[config.mk]
export PLATFORM = asap7
export DESIGN_NAME = vga_timing_gen
export DESIGN_NICKNAME = d
export VERILOG_FILES = /design/src/rtl/vga_timing_gen.sv
export SDC_FILE = /design/constraint.sdc
export NUM_CORES = 1
export LEC_CHECK = 0
export BUFFER_PORTS_ARGS = -buffer_cell BUFx2_ASAP7_75t_R
export CORE_MARGIN = 1
export CORE_UTILIZATION = 40
export CORNER = BC
export CTS_CLUSTER_SIZE = 14
export DETAILED_ROUTE_END_ITERATION = 7
export SLEW_MARGIN = 40
export SYNTH_ARGS = -nofsm -noshare
export SYNTH_HDL_FRONTEND = slang
export SYNTH_SLANG_ARGS = --single-unit
[constraint.sdc]
# times in ps, capacitances in fF
create_clock -name clk -period 555 [get_ports clk]
set_input_delay 27.75 -clock clk [delete_from_list [all_inputs] [get_ports clk]]
set_output_delay 27.75 -clock clk [all_outputs]
set_load 2 [all_outputs]
[src/rtl/vga_timing_gen.sv]
// VGA raster timing generator with registered, sync-aligned pixel output stage.
// Optional checkerboard test pattern: define VGA_TIMING_TEST_PATTERN_EN.
module vga_timing_gen #(
    parameter int   COLOR_W  = 8,
    parameter int   CNT_W    = 11,
    parameter int   H_ACTIVE = 800,
    parameter int   H_FP     = 56,
    parameter int   H_SYNC   = 120,
    parameter int   H_BP     = 64,
    parameter int   V_ACTIVE = 600,
    parameter int   V_FP     = 37,
    parameter int   V_SYNC   = 6,
    parameter int   V_BP     = 23,
    parameter logic HS_POL   = 1'b1,
    parameter logic VS_POL   = 1'b1
) (
    input  logic               clk,
    input  logic               rst,
`ifdef VGA_TIMING_TEST_PATTERN_EN
    input  logic               test_mode,
`endif
    input  logic [COLOR_W-1:0] pixel_in,
    input  logic               pixel_valid,
    input  logic               underflow_clr,
    output logic [COLOR_W+1:0] vga_out,
    output logic [CNT_W-1:0]   pixel_x,
    output logic [CNT_W-1:0]   pixel_y,
    output logic               in_viewable,
    output logic               line_start,
    output logic               frame_start,
    output logic               underflow_flag
);

    localparam int H_TOTAL = H_ACTIVE + H_FP + H_SYNC + H_BP;
    localparam int V_TOTAL = V_ACTIVE + V_FP + V_SYNC + V_BP;

    localparam logic [CNT_W-1:0] H_LAST = CNT_W'(H_TOTAL - 1);
    localparam logic [CNT_W-1:0] V_LAST = CNT_W'(V_TOTAL - 1);
    localparam logic [CNT_W-1:0] H_ACT  = CNT_W'(H_ACTIVE);
    localparam logic [CNT_W-1:0] V_ACT  = CNT_W'(V_ACTIVE);
    localparam logic [CNT_W-1:0] HS_BEG = CNT_W'(H_ACTIVE + H_FP);
    localparam logic [CNT_W-1:0] HS_END = CNT_W'(H_ACTIVE + H_FP + H_SYNC);
    localparam logic [CNT_W-1:0] VS_BEG = CNT_W'(V_ACTIVE + V_FP);
    localparam logic [CNT_W-1:0] VS_END = CNT_W'(V_ACTIVE + V_FP + V_SYNC);

    localparam logic [COLOR_W+1:0] VGA_RST = {~HS_POL, ~VS_POL, {COLOR_W{1'b0}}};

    logic [CNT_W-1:0]   h_cnt_q, h_cnt_d;
    logic [CNT_W-1:0]   v_cnt_q, v_cnt_d;
    logic [COLOR_W+1:0] vga_q, vga_d;
    logic               uf_q, uf_d;
    logic [COLOR_W-1:0] color_d;
    logic               uf_set;
    logic               hs_act;
    logic               vs_act;

    always_comb begin
        h_cnt_d = h_cnt_q + CNT_W'(1);
        v_cnt_d = v_cnt_q;
        if (h_cnt_q == H_LAST) begin
            h_cnt_d = '0;
            v_cnt_d = (v_cnt_q == V_LAST) ? '0 : v_cnt_q + CNT_W'(1);
        end
    end

    assign pixel_x     = h_cnt_q;
    assign pixel_y     = v_cnt_q;
    assign in_viewable = (h_cnt_q < H_ACT) && (v_cnt_q < V_ACT);
    assign line_start  = (h_cnt_q == '0);
    assign frame_start = line_start && (v_cnt_q == '0);

    assign hs_act = (h_cnt_q >= HS_BEG) && (h_cnt_q < HS_END);
    assign vs_act = (v_cnt_q >= VS_BEG) && (v_cnt_q < VS_END);

    // Blanking is forced black; the pattern path never reports underflow.
    always_comb begin
        color_d = '0;
        uf_set  = 1'b0;
`ifdef VGA_TIMING_TEST_PATTERN_EN
        if (test_mode) begin
            if (in_viewable && (h_cnt_q[5] ^ v_cnt_q[5]))
                color_d = '1;
        end else
`endif
        begin
            if (in_viewable && pixel_valid)
                color_d = pixel_in;
            uf_set = in_viewable && !pixel_valid;
        end
    end

    assign vga_d = {hs_act ? HS_POL : ~HS_POL,
                    vs_act ? VS_POL : ~VS_POL,
                    color_d};

    assign uf_d = uf_set | (uf_q & ~underflow_clr);

    always_ff @(posedge clk) begin
        if (rst) begin
            h_cnt_q <= '0;
            v_cnt_q <= '0;
            vga_q   <= VGA_RST;
            uf_q    <= 1'b0;
        end else begin
            h_cnt_q <= h_cnt_d;
            v_cnt_q <= v_cnt_d;
            vga_q   <= vga_d;
            uf_q    <= uf_d;
        end
    end

    assign vga_out        = vga_q;
    assign underflow_flag = uf_q;

endmodule

Word-level counts from Yosys, hierarchy flattened
Index checks and enable logic that the tools add are counted.
Widths: inputs -> output; s select.
{"block": "word_totals", "regBits": 33, "input_bits": 12, "out_inout_bits": 36, "elab_cells": 33}
{"block": "classes", "add_sub_neg": 2, "magnitude_cmp": 6, "eq_ne": 2, "muxes": 3, "n_bitwise": 4, "n_reduce_logical": 11}
{"operator": "$lt 11x10->1 const B", "n": 4}
{"operator": "$add 11x1->11 const B", "n": 2}
{"operator": "$ge 11x10->1 const B", "n": 2}
{"operator": "$logic_not 11->1", "n": 2}
{"operator": "$eq 11x10->1 const B", "n": 1}
{"operator": "$eq 11x11->1 const B", "n": 1}
{"operator": "$mux 11", "n": 1}
{"operator": "$logic_and 1x1->1", "n": 6}
{"operator": "$reduce_or 2->1", "n": 2}
{"operator": "$mux 1", "n": 2}
{"operator": "$not 1->1", "n": 2}
{"operator": "$and 1x1->1", "n": 1}
{"operator": "$logic_not 1->1", "n": 1}
{"operator": "$or 1x1->1", "n": 1}

Longest topological paths before layout
Gate-level depths: netlist of run 1.
{"block": "depth", "depth_word": 5, "depth_mapped": 7, "depth_no_buf": 5}

Worst setup path after synthesis of run 1
No wires, ideal clock.
{"block": "synth_path", "path_type": "reg-to-reg", "from": "register h_cnt_q[0] (netlist: pixel_x[0])", "to": "register v_cnt_q[6] (netlist: pixel_y[6])", "setup_time_ps": 14.9, "t_arrival_ps": 205.1, "required_time_ps": 540.1, "setup_slack_ps": 335.0, "stages_incl_launch_ff": 7, "path_buffers": 1, "period_less_slack_ps": 220.0, "path_cell_list": "DFFHQNx1 > OR4x2 > OR5x1 > BUFx6f > OR4x1 > XNOR2x1 > AND2x4"}
{"block": "synth_via", "elab_chain_len": 1}
{"element": "start, declared", "line": "48", "text": "logic [CNT_W-1:0] h_cnt_q, h_cnt_d;"}
{"element": "start signal, assigned", "line": "105", "text": "h_cnt_q <= h_cnt_d;"}
{"element": "$eq 11x11->1", "line": "60", "text": "if (h_cnt_q == H_LAST) begin"}
{"element": "end signal, assigned", "line": "106", "text": "v_cnt_q <= v_cnt_d;"}
{"element": "end, declared", "line": "49", "text": "logic [CNT_W-1:0] v_cnt_q, v_cnt_d;"}
Every way passes these cells.
A chain may end at the register's enable or synchronous reset.

Final worst setup path of run 1
{"block": "layout_path", "from": "register h_cnt_q[0] (netlist: pixel_x[0])", "to": "register v_cnt_q[10] (netlist: pixel_y[10])"}
Same word-level chain as after synthesis.

==> results of run 1 <==
report_power, final:
part,switching [W],internal [W]
Sequential,0.00000128,0.0000908
Combinational,0.00000647,0.00000828
Clock,0.0000328,0.0000262
layer usage:
layer / global-route usage / vias to the layer above
M1: - / 694
M4: 0.0324 / 22
M5: 0.0248 / 0
M2: 0.133 / 830
M3: 0.0969 / 79
M6: 0 / 0
M7: 0 / -
flip-flops by register name (all words and copies together) (netlist names):
signal and cells:
pixel_x 11, pixel_y 11, underflow_flag 1, vga_out 10
critical path, stage by stage (launching register included):
cell and delay, ps:
DFFHQNx1 52, OR4x2 43, OR5x1 64, OR5x1 40, XNOR2x2 21, AND2x2 14
placed cells by master, fill, tap and decap left out:
cell	instances
AND5x1	2
AO32x1	1
NOR3x1	1
AND2x2	21
AND2x4	2
AND4x1	2
OA21x2	2
INVx1	37
OR3x1	10
OA211x2	2
DFFHQNx1	33
BUFx12	1
INVx3	2
OR4x1	8
NAND2x1	8
NOR2x1	1
AO21x1	4
OR2x2	3
XNOR2x1	4
OR5x1	3
AOI211x1	1
AOI21x1	3
XNOR2x2	8
BUFx2	61
OR4x2	1
AND3x1	15
XOR2x2	1
OAI21x1	3
kinds of logic after synthesis:
family,share of synthesized area
DFF,0.419
buffers and inverters,0.0958
and+or+nand+nor,0.315
xor gates and xnor gates,0.0932
AOI/OAI and AO/OA,0.0774
how the worst min path moves through the flow:
stage	start	to	slack [ps]	cells after the start
finish	underflow_clr	underflow_flag$_SDFF_PP0_	6	3
global route	underflow_clr	underflow_flag$_SDFF_PP0_	3	3
CTS	underflow_clr	underflow_flag$_SDFF_PP0_	5	3
detailed placement	rst	pixel_y[1]$_SDFFE_PP0P_	43	2
global placement	rst	pixel_y[1]$_SDFFE_PP0P_	42	2
floorplan	rst	pixel_y[1]$_SDFFE_PP0P_	22	1
synth_stat cells (all sizes together), types with 2 or more instances:
cell,instances
XNOR2,12
OA211,2
AND4,2
OR2,3
DFFHQN,33
OR4,9
INV,37
AO21,4
OR5,3
BUF,7
OR3,10
AND5,2
AND2,23
OA21,2
OAI21,3
NAND2,8
AOI21,3
AND3,15
what timing repair did:
item / in CTS / in global routing
setup buffers: 0 / 0
hold buffers: 9 / 0
hold endpoints to repair: 9 / 0
per-stage QoR:
step           cells  worst slack (ps)
6_report         294               313
3_3_place_gp     277               313
3_5_place_dp     277               310
5_1_grt          294               305
4_1_cts          294               312
2_1_floorplan    183               335
area by class of cell:
type	count	area [um^2]	share of cell area
sequential	33	9.62	0.334
inverter	37	1.62	0.0562
timing repair buffer	56	4.08	0.142
multi-input combinational	106	11.2	0.388
clock inverter	2	0.146	0.00506
clock buffer	6	0.598	0.0207
tap	54	1.57	0.0547
==> key figures, run 1 <==
Outcome
  – Status: completed

STA
  – Final Hold Viols: 0
  – Worst slew pin tran: around 80 ps
  – Fin crit period: roughly 240 ps
  – Final worst path period share: 0.437
  – WHS: about 6.2 ps
  – Max-slew violations: 0
  – RSZ-0062 raised after global routing: no
  – Setup tns final: 0 ps
  – Worst Clk Skew: approximately 2.9 ps
  – Rel. slew slack: 0.755
  – F_max: ~4100 MHz
  – Final setup violating endpoints: 0

Run
  – Max_cap viols: 0

Power
  – Pwr Total: around 0.00017 W
  – Leakage power: between 15 and 20 nW
  – Pwr Density: between 5000 and 6000 nW/um^2
  – VDD IR-drop max: roughly 1.4 mV

Yosys
  – Post-Syn Area: approximately 23 um^2
  – Synth cell types: 27
  – Syn Area/Cell: roughly 0.13 um^2
  – Mapped Cells: roughly 180
  – Most used flip-flop cell after synthesis: DFFHQNx1
  – Share of flip-flops with an asynchronous set or reset after synthesis: 0
  – Ranking of synthesized cells by area: DFFHQNx1 42%, AND2x2 8.0%, INVx1 7.0%
  – Yosys reg bits: 33
  – Yosys top cell area share: 0.419
  – Yosys warns: 1
  – Area leader, netlist: DFFHQNx1
  – Synth Net Count: between 150 and 200
  – Sequential area share after synthesis: 0.419

Clock tree
  – CTS clk-pin slew, worst paths: between 20 and 30 ps
  – Cts bufs inserted: 5
  – H-tree levels: 2
  – Post-cts resize count: 0
  – Clock Tree Buf Depth: 2
  – TritonCTS clock tree: built
  – CTS Sinks: 33
  – Clock Latency Late Sink: 38 ps
  – CTS root buf: BUFx2

Detailed routing
  – DRC Markers: 0
  – WL M2: around 180 um
  – Antenna Nets Post-Route: 0
  – Number of vias per cell: approximately 5.5
  – DRT Wirelength: approximately 400 um
  – Max layer used: M5
  – Routed M3 length: roughly 170 um
  – DR iter-0 viols: 26
  – Wire length on M4: approximately 43 um
  – Routed len/inst: 1.40 um
  – Initial DRT Pass Iterations: 2
  – Via count: approximately 1600

GRT
  – Largest net degree at the start of global routing: 16
  – Overall Global Routing Usage: 0.0580
  – Vias in the first global route: 1506
  – First-pass GRT wire length: approximately 670 um
  – Overflow after GRT: 0

Floorplanning
  – Core Footprint: roughly 55 um^2
  – Die W: 9.58 um
  – Initial Utilization: 0.420
  – Num rows: 27
  – Die area: ~90 um^2
  – Die height: roughly 9.6 um
  – Number of I/O pins: 48

Setup path
  – Crit path from: pixel_x[0]$_SDFF_PP0_
  – CP required: 586 ps
  – WP data arrival: between 200 and 300 ps
  – Setup crit end kind: flop
  – CP Capture Point: pixel_y[10]$_SDFFE_PP0P_
  – R2r setup slk: 313 ps
  – Critical R2R Launch: pixel_x[0]$_SDFF_PP0_
  – Kind of critical path: flop to flop
  – R2r endpoint: pixel_y[10]$_SDFFE_PP0P_
  – Critical-path maximum fanout: 14
  – Crit start category: flop
  – Reg2reg path depth: 5

Layout
  – Fillers: ~330
  – Post-route design area: 28.8 um^2
  – Fin util: 0.527
  – N_diodes: 0
  – Final #Nets: about 250
  – Share of cells above drive strength 1: 0.433
  – Area growth from synthesis to layout: 25.3%

Place
  – Port buffer count: between 40 and 50
  – Post-DP HPWL: approximately 320 um
  – GPL Wtd Cong: just under 0.5
  – DP Area: between 20 and 30 um^2

Worst hold path
  – HP Class: primary input to flop
Note: power is estimated with default switching activity, not from simulation.
==> inputs of run 2 (changes only) <==
--- a/config.mk
+++ b/config.mk
@@ -11,6 +11,7 @@
 export CORNER = BC
 export CTS_CLUSTER_SIZE = 14
 export DETAILED_ROUTE_END_ITERATION = 7
+export PLACE_DENSITY = 0.67
 export SLEW_MARGIN = 40
 export SYNTH_ARGS = -nofsm -noshare
 export SYNTH_HDL_FRONTEND = slang
==> constraint.sdc (replaced) <==
# times in ps, capacitances in fF
create_clock -name clk -period 200 [get_ports clk]
set_input_delay 10 -clock clk [delete_from_list [all_inputs] [get_ports clk]]
set_output_delay 10 -clock clk [all_outputs]
set_load 2 [all_outputs]
==> key figures, run 2 (synthesized netlist as in run 1, its figures left out) <==
Worst hold path
  – Hold Startpoint: pixel_valid
  – Hold EP: underflow_flag$_SDFF_PP0_
  – Hold path depth: 4
  – HP Class: primary input to flop

Floorplanning
  – Die W: ~9.6 um
  – Die height: about 9.6 um
  – Number of I/O pins: between 40 and 50
  – Die area: just over 90 um^2
  – Initial Utilization: 0.420
  – Core Footprint: ~55 um^2
  – Num rows: 27

Setup path
  – R2r endpoint: pixel_y[4]$_SDFFE_PP0P_
  – CP cell instances: BUFx3 -> AND4x1 -> AND3x1 -> AND5x1 -> BUFx3
  – CP required: approximately 190 ps
  – Top Family by Delay on Critical Path: simple AND/OR/NAND/NOR gates
  – Reg2reg path depth: 6
  – R2r setup slk: ~4.8 ps
  – Crit start category: flop
  – Slowest-stage cell, CP: DFFHQNx1
  – Critical-path maximum fanout: 3
  – Critical R2R Launch: pixel_x[1]$_SDFF_PP0_
  – Kind of critical path: flop to primary output
  – Buffers and inverters on the worst path: 2
  – Crit-path max cell delay: 42 ps
  – Setup crit end kind: primary output
  – WP data arrival: 187 ps
  – Crit-path most repeated cell: BUFx3

Clock tree
  – Clock Tree Buf Depth: 2
  – H-tree levels: 2
  – Clock Latency Late Sink: 37 ps
  – CTS clk-pin slew, worst paths: about 24 ps
  – CTS Sinks: 33
  – Cts bufs inserted: 5
  – TritonCTS clock tree: built
  – CTS root buf: BUFx2

Layout
  – Commonest non-fill, non-tap cell in the layout: BUFx2
  – Post-route design area: 31.9 um^2
  – Final #Nets: roughly 290
  – Area growth from synthesis to layout: 38.6%
  – N_diodes: 0
  – Fin util: 0.582
  – Most frequent cells in the layout: 72 x BUFx2, 37 x INVx1, 33 x DFFHQNx1, 23 x BUFx3, 21 x AND2x2
  – Share of cells above drive strength 1: 0.504

STA
  – Final worst path period share: 0.984
  – WHS: approximately 2.8 ps
  – Rel. slew slack: 0.866
  – Worst slew pin tran: 42.9 ps
  – RSZ-0062 raised after global routing: yes
  – F_max: just over 5000 MHz
  – Final Hold Viols: 0
  – Final setup violating endpoints: 0
  – Fin crit period: roughly 200 ps
  – Worst Clk Skew: 3.10 ps
  – Max-slew violations: 0

Detailed routing
  – DR iter-0 viols: 28
  – Initial DRT Pass Iterations: 3
  – Routed M3 length: 198 um
  – Max layer used: M5
  – WL M2: between 150 and 200 um
  – Routed len/inst: about 1.4 um
  – Antenna Nets Post-Route: 0
  – DRT Wirelength: approximately 460 um
  – Wire length on M4: ~50 um
  – DRC Markers: 0
  – Number of vias per cell: 5.44
  – Via count: between 1500 and 2000

Power
  – Pwr Total: 0.000503 W
  – VDD IR-drop max: ~3.8 mV
  – Pwr Density: roughly 16000 nW/um^2
  – Leakage power: approximately 22 nW

Run
  – Max_cap viols: 0

GRT
  – Overflow after GRT: 0
  – Largest net degree at the start of global routing: 11
  – First-pass GRT wire length: 735 um
  – Vias in the first global route: between 1500 and 2000
  – Overall Global Routing Usage: 0.0636

Place
  – GPL Wtd Cong: ~0.51
  – Post-DP HPWL: between 300 and 400 um
  – Port buffer count: 47
  – DP Area: between 20 and 30 um^2

Outcome
  – Status: completed
[run 2: cell count changes in the layout (fill, tap and decap cells not counted), sizes merged]
cell	before	now
BUF	62	98
INV	39	37
[run 2: timing repair]
action,CTS,global route
endpoints found under the hold margin,11,0
pin swaps,0,2
hold buffers,20,0
resized for setup,0,1
cloned,0,0
setup buffers,1,4
setup endpoints to repair,1,1
[run 2: routing by layer]
layer  up-vias  track usage
M6           0            0
M5           0       0.0224
M1         761            -
M2         904        0.143
M4          22       0.0319
M7           -            0
M3          98        0.115
[run 2: report_power, final]
| part | switching (W) | internal (W) |
|---|---|---|
| registers | 0.00000183 | 0.000252 |
| logic | 0.0000230 | 0.0000339 |
| clock network | 0.0000855 | 0.000107 |
[run 2: worst register-to-register path, delay by kind of cell, from the launching register on]
kind	cells	stage delay, ps
DFF	1	41
xor gates and xnor gates	1	21
and+or+nand+nor	4	106
buffers and inverters	1	20
[run 2: worst max-delay path by stage]
stage	start	endpoint	slack [ps]	depth (start not counted)
2_1_floorplan	pixel_x[0]$_SDFF_PP0_	pixel_y[6]$_SDFFE_PP0P_	-13	6
3_3_place_gp	pixel_x[3]$_SDFF_PP0_	pixel_y[4]$_SDFFE_PP0P_	4	6
3_5_place_dp	pixel_x[3]$_SDFF_PP0_	pixel_y[4]$_SDFFE_PP0P_	3	6
4_1_cts	pixel_x[0]$_SDFF_PP0_	frame_start	2	5
5_1_grt	pixel_x[2]$_SDFF_PP0_	frame_start	-1	5
6_report	pixel_x[2]$_SDFF_PP0_	frame_start	3	5
[run 2: area by class of cell]
class	count	area, um^2
fill	329	22.9
inverter	37	1.62
clock buffer	8	0.904
sequential	33	9.62
timing repair buffer	90	6.97
tap	54	1.57
multi-input combinational	106	11.2
[run 2: per-stage QoR]
step / std cells / setup WS (ps) / TNS [ps]
after floorplan: 183 / -13.4 / -61.2
after detailed placement: 295 / 3.06 / 0
after CTS: 324 / 1.52 / 0
after global routing: 328 / -1.14 / -1.14
final: 328 / 3.30 / 0
after global placement: 295 / 4.31 / 0
